<file path="src/rtl/muldiv_iter_unit.sv">
// Iterative multiply/divide unit with architectural HI/LO registers.
// Radix-2 shift/add multiplier and restoring divider over a shared 2*WIDTH
// accumulator. Signed operations run on magnitudes, and the sign is fixed up
// in the final cycle. MTHI/MTLO write HI/LO directly from IDLE.
//
// state | meaning
// ------+-------------------------------------------------------------
// IDLE  | waiting for start; MTHI/MTLO commit here
// PREP  | take operand magnitudes, record signs, load accumulator
// RUN   | one shift/add or shift/subtract iteration per cycle
// FIX   | sign correction, HI/LO commit, done pulse
module muldiv_iter_unit #(
   parameter int WIDTH = 32,
   parameter int CNT_W = $clog2(WIDTH)
) (
   input  logic             clk,
   input  logic             rst,
   input  logic             start,
   input  logic [1:0]       op,
   input  logic             signed_op,
   input  logic [WIDTH-1:0] a,
   input  logic [WIDTH-1:0] b,
   input  logic             flush,
   input  logic             hi0_lo1_sel,
   output logic [WIDTH-1:0] hilo_rd,
   output logic             busy,
   output logic             done,
   output logic             div_by_zero
);

   localparam logic [1:0] OP_MUL  = 2'b00;
   localparam logic [1:0] OP_DIV  = 2'b01;
   localparam logic [1:0] OP_MTHI = 2'b10;
   localparam logic [1:0] OP_MTLO = 2'b11;

   typedef enum logic [1:0] {S_IDLE, S_PREP, S_RUN, S_FIX} state_t;

   state_t             state_q, state_d;
   logic [CNT_W-1:0]   cnt_q;
   logic [WIDTH-1:0]   opa_q, opb_q;
   logic [2*WIDTH-1:0] acc_q, acc_step, prod_fix;
   logic               is_mul_q, sgn_q, neg_q, rneg_q, dz_q;
   logic [WIDTH-1:0]   hi_q, lo_q, hi_d, lo_d;
   logic               busy_q, done_q, dbz_q, busy_d, done_d, dbz_d;
   logic               launch, a_neg, b_neg;
   logic [WIDTH-1:0]   mag_a, mag_b;
   logic [WIDTH:0]     mul_sum, rem_sh;
   logic [WIDTH-1:0]   rem_sub;
   logic               rem_ge;

   assign launch   = start && !flush && (op == OP_MUL || op == OP_DIV);
   // opb_q still holds the raw divisor/multiplier while in PREP
   assign a_neg    = sgn_q & opa_q[WIDTH-1];
   assign b_neg    = sgn_q & opb_q[WIDTH-1];
   assign mag_a    = a_neg ? -opa_q : opa_q;
   assign mag_b    = b_neg ? -opb_q : opb_q;
   assign prod_fix = neg_q ? -acc_q : acc_q;

   assign hilo_rd     = hi0_lo1_sel ? lo_q : hi_q;
   assign busy        = busy_q;
   assign done        = done_q;
   assign div_by_zero = dbz_q;

   // State register
   always_ff @(posedge clk or negedge rst) begin
      if (!rst) state_q <= S_IDLE;
      else      state_q <= state_d;
   end

   // Next-state logic; flush wins over every in-flight state
   always_comb begin
      state_d = state_q;
      case (state_q)
         S_IDLE: if (launch) state_d = S_PREP;
         S_PREP: state_d = S_RUN;
         S_RUN:  if (cnt_q == '0) state_d = S_FIX;
         S_FIX:  state_d = S_IDLE;
         default: state_d = S_IDLE;
      endcase
      if (flush && state_q != S_IDLE) state_d = S_IDLE;
   end

   // One multiply or divide iteration on the accumulator
   always_comb begin
      mul_sum = {1'b0, acc_q[2*WIDTH-1:WIDTH]} + {1'b0, opb_q};
      rem_sh  = acc_q[2*WIDTH-1:WIDTH-1];
      // a set top bit means the shifted remainder already exceeds any divisor
      rem_ge  = rem_sh[WIDTH] | (rem_sh[WIDTH-1:0] >= opb_q);
      rem_sub = rem_sh[WIDTH-1:0] - opb_q;
      if (is_mul_q) begin
         if (acc_q[0]) acc_step = {mul_sum, acc_q[WIDTH-1:1]};
         else          acc_step = {1'b0, acc_q[2*WIDTH-1:1]};
      end else begin
         acc_step = {(rem_ge ? rem_sub : rem_sh[WIDTH-1:0]), acc_q[WIDTH-2:0], rem_ge};
      end
   end

   // Output and HI/LO next values
   always_comb begin
      busy_d = (state_d != S_IDLE);
      done_d = (state_q == S_FIX) && !flush;
      dbz_d  = done_d && dz_q;
      hi_d   = hi_q;
      lo_d   = lo_q;
      if (state_q == S_IDLE && start && !flush) begin
         if (op == OP_MTHI)      hi_d = a;
         else if (op == OP_MTLO) lo_d = a;
      end
      if (done_d) begin
         if (is_mul_q) begin
            {hi_d, lo_d} = prod_fix;
         end else if (dz_q) begin
            hi_d = opa_q;
            lo_d = '1;
         end else begin
            lo_d = neg_q  ? -acc_q[WIDTH-1:0]       : acc_q[WIDTH-1:0];
            hi_d = rneg_q ? -acc_q[2*WIDTH-1:WIDTH] : acc_q[2*WIDTH-1:WIDTH];
         end
      end
   end

   // Operand latch, preparation and iteration datapath
   always_ff @(posedge clk or negedge rst) begin
      if (!rst) begin
         cnt_q    <= '0;
         opa_q    <= '0;
         opb_q    <= '0;
         acc_q    <= '0;
         is_mul_q <= 1'b0;
         sgn_q    <= 1'b0;
         neg_q    <= 1'b0;
         rneg_q   <= 1'b0;
         dz_q     <= 1'b0;
      end else begin
         case (state_q)
            S_IDLE: if (launch) begin
               opa_q    <= a;
               opb_q    <= b;
               is_mul_q <= (op == OP_MUL);
               sgn_q    <= signed_op;
            end
            S_PREP: begin
               opb_q  <= is_mul_q ? mag_a : mag_b;
               acc_q  <= {{WIDTH{1'b0}}, (is_mul_q ? mag_b : mag_a)};
               cnt_q  <= CNT_W'(WIDTH - 1);
               neg_q  <= a_neg ^ b_neg;
               rneg_q <= a_neg;
               dz_q   <= !is_mul_q && (opb_q == '0);
            end
            S_RUN: begin
               acc_q <= acc_step;
               if (cnt_q != '0) cnt_q <= cnt_q - CNT_W'(1);
            end
            default: ;
         endcase
      end
   end

   // Committed HI/LO and registered status outputs
   always_ff @(posedge clk or negedge rst) begin
      if (!rst) begin
         hi_q   <= '0;
         lo_q   <= '0;
         busy_q <= 1'b0;
         done_q <= 1'b0;
         dbz_q  <= 1'b0;
      end else begin
         hi_q   <= hi_d;
         lo_q   <= lo_d;
         busy_q <= busy_d;
         done_q <= done_d;
         dbz_q  <= dbz_d;
      end
   end

endmodule

</file>
<file path="config.mk">
export PLATFORM = ihp-sg13g2
export DESIGN_NAME = muldiv_iter_unit
export DESIGN_NICKNAME = d
export VERILOG_FILES = /design/src/rtl/muldiv_iter_unit.sv
export SDC_FILE = /design/constraint.sdc
export NUM_CORES = 1
export LEC_CHECK = 0
export CORE_UTILIZATION = 30
export DETAILED_ROUTE_END_ITERATION = 8
export DONT_BUFFER_PORTS = 1
export GPL_TIMING_DRIVEN = 0
export PLACE_DENSITY = 0.5
export SLEW_MARGIN = 10
export SYNTH_ARGS = -nofsm -noshare
export SYNTH_HDL_FRONTEND = slang
export SYNTH_SLANG_ARGS = --single-unit
</file>
<file path="constraint.sdc">
create_clock -name clk -period 3.5 [get_ports clk]
set_input_delay 0.35 -clock clk [delete_from_list [all_inputs] [get_ports clk]]
set_output_delay 0.35 -clock clk [all_outputs]
set_load 0.005 [all_outputs]
</file>
==> run metrics, run 1 <==
status finished clean; # Taps 0; Primary FF master, synth dfrbpq_1; total grt overflow 0; required time worst endpoint between 3 and 4 ns; Routability Congestion 0.5343; # rows 90; TritonCTS sink count 207; Seq/Total Area, Yosys 0.2887; MaxCap Viol Count 0; final non-filler cell total 2917; Worst VDD drop 7095 uV; Rel. slew slack 0.7950; Final Cell Area 38190 um2; Ys Warns 1; Clk Latency, worst-skew pair 0.28 ns; CTS buffer count 31; Inserted Diodes 0; CP endpoint kind flip-flop; via count 21580; CTS tree done; Syn Nets 2755; minimum clock period 3.337 ns; H-tree depth 2; first-pass GRT wire length roughly 190000 um; top cells by area, synth dfrbpq_1, o21ai_1, a21oi_1; vias per inst 7.398; Avg Inst Size Synth between 10 and 15 um2; Hold Vio Cnt, Final 0; Antenna Nets Post-Route 0; I/O pin total 107; fin worst setup slack about 0.16 ns; Tcrit/Tclk final 0.9534; placed cells around 2900; vias in the first global route 20500; power after layout 13.82 mW; initial antenna violation count 1; Die ar. 142300 um2; post-synthesis register bit count 207; Post-Synthesis Cells around 2700; Final setup viols 0; DR iter-0 viols 2055; placed inst area approximately 37000 um2; GRT Util Overall 0.1227; drt first pass iters 5; final slew viol count 0; post-synth cell types 39; max-fanout violation count 0; Data arrival, critical path 3.47 ns; area grow syn2layout 8.719%; Root Driver buf_16; clock tree buffer depth 3; Crit Path Max Fanout 8; core footprint 116300 um2; LEAKAGE 5050 nW; CP Launch Type flip-flop; WL/cell between 40 and 50 um; largest net degree at the start of global routing between 200 and 250; # hold bufs at CTS 0; area leader, netlist dfrbpq_1; detailed placement HPWL 114200 um; mapped cell area 35130 um2; Nets ~3000; post-synth top area share 0.2887; hold_ws around 0.15 ns; final WL 137800 um; drt drc 0; Highest Clock Rate 299.7 MHz; Die H 377.2 um; Power per Cell Area about 360 nW/um2; measured slew at the worst slew-check pin 0.5141 ns; share of cells above drive strength 1 0.06856; critical path class reg2reg; Clock transition at path regs 0.03 ns; Buffers on Ports 0; worst min path class in2reg; final setup skew 0.02192 ns; worst setup slack after placement -0.2600 ns; Initial Util 0.3021; Die W 377.2 um
## metrics by stage
stage | TNS, ns | util
floorplan | 0 | -
global placement | 0 | 0.3021
detailed placement | -3.354 | 0.3142
CTS | 0 | 0.3273
global route | -0.004835 | 0.3285
finish | 0 | 0.3285
## worst paths after layout
| check | end | startpoint | slack, ns | cells after the start |
|---|---|---|---|---|
| worst max-delay path | hi_q[31]$_DFFE_PN0P_ | acc_q[34]$_DFFE_PN0P_ | 0.16 | 18 |
| worst min-delay path | state_q[1]$_DFF_PN0_ | flush | 0.15 | 1 |
| worst max register to register | hi_q[31]$_DFFE_PN0P_ | acc_q[34]$_DFFE_PN0P_ | 0.16 | 18 |
| worst min register to register | lo_q[31]$_DFFE_PN0P_ | lo_q[31]$_DFFE_PN0P_ | 0.28 | 2 |
| max in group asynchronous | opb_q[5]$_DFFE_PN0P_ | rst | 2.90 | 0 |
| min in group asynchronous | lo_q[13]$_DFFE_PN0P_ | rst | 0.26 | 0 |
## repair_timing
action | in CTS | in global routing
pin swaps | 0 | 7
endpoints found under the setup margin | 22 | 37
resized for setup | 6 | 19
endpoints found under the hold margin | 0 | 0
gates cloned | 0 | 0
setup buffers | 0 | 6
## logic make-up after synthesis
| logic type | count (synthesis) | share of synthesized area |
|---|---|---|
| AOI/OAI and AO/OA | 796 | 0.2264 |
| xor gates and xnor gates | 221 | 0.09132 |
| buffers and inverters | 475 | 0.1294 |
| DFF | 207 | 0.2887 |
| muxes | 81 | 0.04184 |
| and+or+nand+nor | 903 | 0.2223 |
## area by class of cell
type / instances / area [um2]
clock buffers: 33 / 1497
inverters: 116 / 658.6
fillers: 7848 / 78080
plain buffers: 359 / 3906
clock inverters: 1 / 5.443
repair buffers: 200 / 1499
multi-input cells: 2001 / 20480
flip-flops and latches: 207 / 10140
## per-layer routing
metal / up-vias / routed length [um] / global-route usage
Metal5: - / 1004 / 0.001605
Metal4: 79 / 11720 / 0.01277
Metal3: 1306 / 67600 / 0.2186
Metal2: 10500 / 57440 / 0.2617
Metal1: 9699 / - / -
## critical path, cell delays in order (launching register included)
cell and delay [ns]:
dfrbpq_1 0.18, buf_2 0.13, buf_1 0.22, nor4_2 0.30, nand3_1 0.21, buf_2 0.15, nor4_2 0.26, nand2_2 0.18
nor3_2 0.16, nand3_1 0.11, buf_1 0.16, or4_1 0.19, buf_2 0.09, nand2b_1 0.13, o21ai_1 0.14, xnor2_1 0.09
mux2_1 0.13, o21ai_1 0.26, o21ai_1 0.10
## state kept, by name, indices dropped and copies added (netlist names), 2 cells and up
register  flops
acc_q        64
cnt_q         5
hi_q         32
lo_q         32
opa_q        32
opb_q        32
state_q       2
## cells in the mapped netlist, types with 35 or more instances
master,n
o21ai_1,359
nand2_1,297
a21oi_1,254
buf_1,248
nor2_1,209
dfrbpq_1,207
xnor2_1,150
inv_1,111
mux2_1,81
a221oi_1,78
xor2_1,71
a21o_1,63
nor3_1,63
nand2b_1,55
nand3_1,51
buf_2,45
a22oi_1,41
and2_1,35
nor2b_1,35
## power by group
| part | internal (mW) | switching [mW] | total, mW |
|---|---|---|---|
| clock | 1.37 | 0.832 | 2.21 |
| sequential | 4.14 | 0.178 | 4.32 |
| combinational | 2.62 | 4.68 | 7.30 |
## placed cells by master (no fill, tap or decap), types with 6 or more instances in the layout
master    synthesis  final
buf_1           248    439
o21ai_1         359    359
nand2_1         297    297
a21oi_1         254    254
nor2_1          209    208
dfrbpq_1        207    207
xnor2_1         150    150
inv_1           111    108
mux2_1           81     81
a221oi_1         78     78
xor2_1           71     71
a21o_1           63     63
nor3_1           63     62
nand2b_1         55     55
nand3_1          51     51
buf_16           16     49
buf_2            45     48
a22oi_1          41     41
and2_1           35     35
nor2b_1          35     35
nand4_1          31     31
or2_1            30     30
buf_4            24     29
buf_8            26     27
and3_1           19     19
nor4_2           16     19
or3_1            13     13
nand3b_1         10     10
nor4_1           12      9
or4_1             8      8
nor2_2            6      7
inv_2             2      6
Note: power is estimated with default switching activity, not from simulation.
==> run 2, diff against run 1 <==
BUFFER_PORTS_ARGS = -buffer_cell sg13g2_buf_2   (was not set)
DONT_BUFFER_PORTS = not set   (was 1)
PLACE_DENSITY = 0.52   (was 0.5)
==> run 2 against run 1 <==
Critical path depth shrank 1. Sequential share of layout area shrank 0.80 points. Non-clock buffer count up 138. Global-route usage barely moved. Routed wire length increased by 0.12%. Clock skew fell by 0.0061 ns. Clock power hardly changed. Final area grew 3.1%. Maximum frequency decreased by 0.31%.
==> run metrics, run 2 (same netlist as run 1, synthesis figures left out) <==
commonest non-fill, non-tap cell in the layout buf_1; Fill cells 7875 (+0.34%); instance count on the critical path 17 (-1); max-fanout violation count 0 (unchanged); vias in the first global route 20860 (+1.8%); Antenna Nets Post-Route 0 (unchanged); Routability Congestion 0.5524 (+3.4%); Highest Clock Rate 298.7 MHz (-0.31%); MaxCap Viol Count 0 (unchanged); Comb pwr share 0.531 (+0.003); Psw 5.705 mW (+0.24%); clock tree buffer depth 3 (unchanged); # hold bufs at CTS 0 (unchanged); final non-filler cell total 3055 (+4.7%); worst setup slack after placement -0.2476 ns (+0.01236 ns); critical path class reg2reg; Nets 3126 (+4.6%); Power per Cell Area 353.1 nW/um2 (-2.5%); DR iter-0 viols 2056 (+0.049%); Hold Vio Cnt, Final 0 (unchanged); Crit Path Max Fanout 8 (unchanged); Die H 377.2 um (unchanged); Die W 377.2 um (unchanged); RR Startpoint acc_q[34]$_DFFE_PN0P_; Crit-path slowest cell nand4_1; setup TNS 0 ns (unchanged); Worst VDD drop 9881 uV (+39%); drt drc 0 (unchanged); WL/cell 45.15 um (-4.4%); fin worst setup slack 0.1527 ns (-0.01047 ns); final setup skew 0.01579 ns (-0.006130 ns); Rel. slew slack 0.8108 (+0.01585); CP Launch Type flip-flop; largest net degree at the start of global routing 9 (-96%); minimum clock period 3.347 ns (+0.01047 ns); status finished clean; crit-path cells buf_2 -> buf_1 -> nor2_1 -> a221oi_1 -> a21oi_1 -> o21ai_1 -> a221oi_1 -> buf_1 -> nand4_1 -> and3_1 -> o21ai_1 -> a221oi_1 -> o21ai_1 -> nand4_1 -> xor2_1 -> and4_1 -> nor4_2; GRT Util Overall 0.1227 (about the same); # Taps 0 (unchanged); Power Internal 8.195 mW (+0.81%); TritonCTS sink count 207 (unchanged); Root Driver buf_16; H-tree depth 2 (unchanged); Tcrit/Tclk final 0.9564 (+0.002992); max FFs per register 64 (unchanged); power after layout 13.90 mW (+0.58%); hold depth 2 (+1); Final Cell Area 39380 um2 (+3.1%); initial antenna violation count 1 (unchanged); Top reg by flops acc_q; reg2reg path depth 17 (-1); required time worst endpoint 3.63 ns (about the same); drt first pass iters 5 (unchanged); LEAKAGE 4975 nW (-1.5%); Data arrival, critical path 3.48 ns (about the same); switching part of the total 0.4103 (-0.001369); CP endpoint kind flip-flop; measured slew at the worst slew-check pin 0.4743 ns (-0.03973 ns); WP buf/inv 3 (-2); placed inst area 37740 um2 (+3.3%); Buffers on Ports 105 (+105); HP Start flush; final slew viol count 0 (unchanged); sequential power share 0.311 (about the same); Crit. Startpoint acc_q[34]$_DFFE_PN0P_; placed cells 3017 (+4.9%); detailed placement HPWL 115600 um (+1.3%); worst min path class in2reg; Clk Latency, worst-skew pair 0.27 ns (about the same); Initial Util 0.3021 (unchanged); share of cells above drive strength 1 0.09951 (+0.03095); CP delay by family, top simple AND/OR/NAND/NOR gates; via count 21900 (+1.5%); total grt overflow 0 (unchanged); first-pass GRT wire length 188000 um (about the same); final WL 137900 um (+0.12%); vias per inst 7.167 (-3.1%); Final setup viols 0 (unchanged); area grow syn2layout 12.10%; CTS tree done; Clk pwr share 0.158 (-0.002); Clock transition at path regs 0.03 ns (about the same); CP max stage delay 0.30 ns (about the same); I/O pin total 107 (unchanged); Inserted Diodes 0 (unchanged); core footprint 116300 um2 (unchanged); RSZ-0062 raised after global routing false; CTS buffer count 31 (unchanged); most frequent cells in the layout buf_1, o21ai_1, nand2_1; # rows 90 (unchanged); Die ar. 142300 um2 (unchanged)
## run 2: layout make-up
type,instances,area [um2],share of cell area
plain buffers,359,3912,0.09934
clock buffers,33,1497,0.03801
clock inverters,1,5.443,0.0001382
inverters,116,656.8,0.01668
multi-input cells,2001,20480,0.5202
flip-flops and latches,207,10140,0.2575
repair buffers,338,2682,0.06810
## run 2: path summary, 6_finish.rpt
| kind | endpoint | slack, ns |
|---|---|---|
| setup / recovery | acc_q[62]$_DFFE_PN0P_ | 0.15 |
| hold / removal | state_q[1]$_DFF_PN0_ | 0.23 |
| setup reg to reg | acc_q[62]$_DFFE_PN0P_ | 0.15 |
| hold reg to reg | lo_q[31]$_DFFE_PN0P_ | 0.29 |
| max in group asynchronous | busy$_DFF_PN0_ | 2.05 |
| min in group asynchronous | opb_q[17]$_DFFE_PN0P_ | 0.58 |
## run 2: metrics by stage
step,hold slack [ns],utilization
2_1_floorplan,0.2623,-
3_3_place_gp,0.2764,0.3103
3_5_place_dp,0.2796,0.3246
4_1_cts,0.1883,0.3377
5_1_grt,0.1996,0.3387
6_report,0.2261,0.3387
## run 2: metal layers
metal | wire length, um | track usage
Metal4 | 10640 | 0.007636
Metal5 | 1347 | 0.002898
Metal3 | 67910 | 0.2190
Metal2 | 58030 | 0.2647
## run 2: power groups by stage
stage	sequential [mW]	clock, mW	combinational (mW)
2_1_floorplan	4.28	0	4.63
4_1_cts	4.32	2.18	7.15
3_3_place_gp	4.36	0	6.77
6_report	4.32	2.20	7.39
3_5_place_dp	4.34	0	7.11
5_1_grt	4.35	2.27	7.89
## run 2: repair_timing
item	CTS	global route
setup endpoints to repair	22	26
hold endpoints to repair	0	0
resized for setup	9	14
setup buffers	0	4
pin swaps	0	4
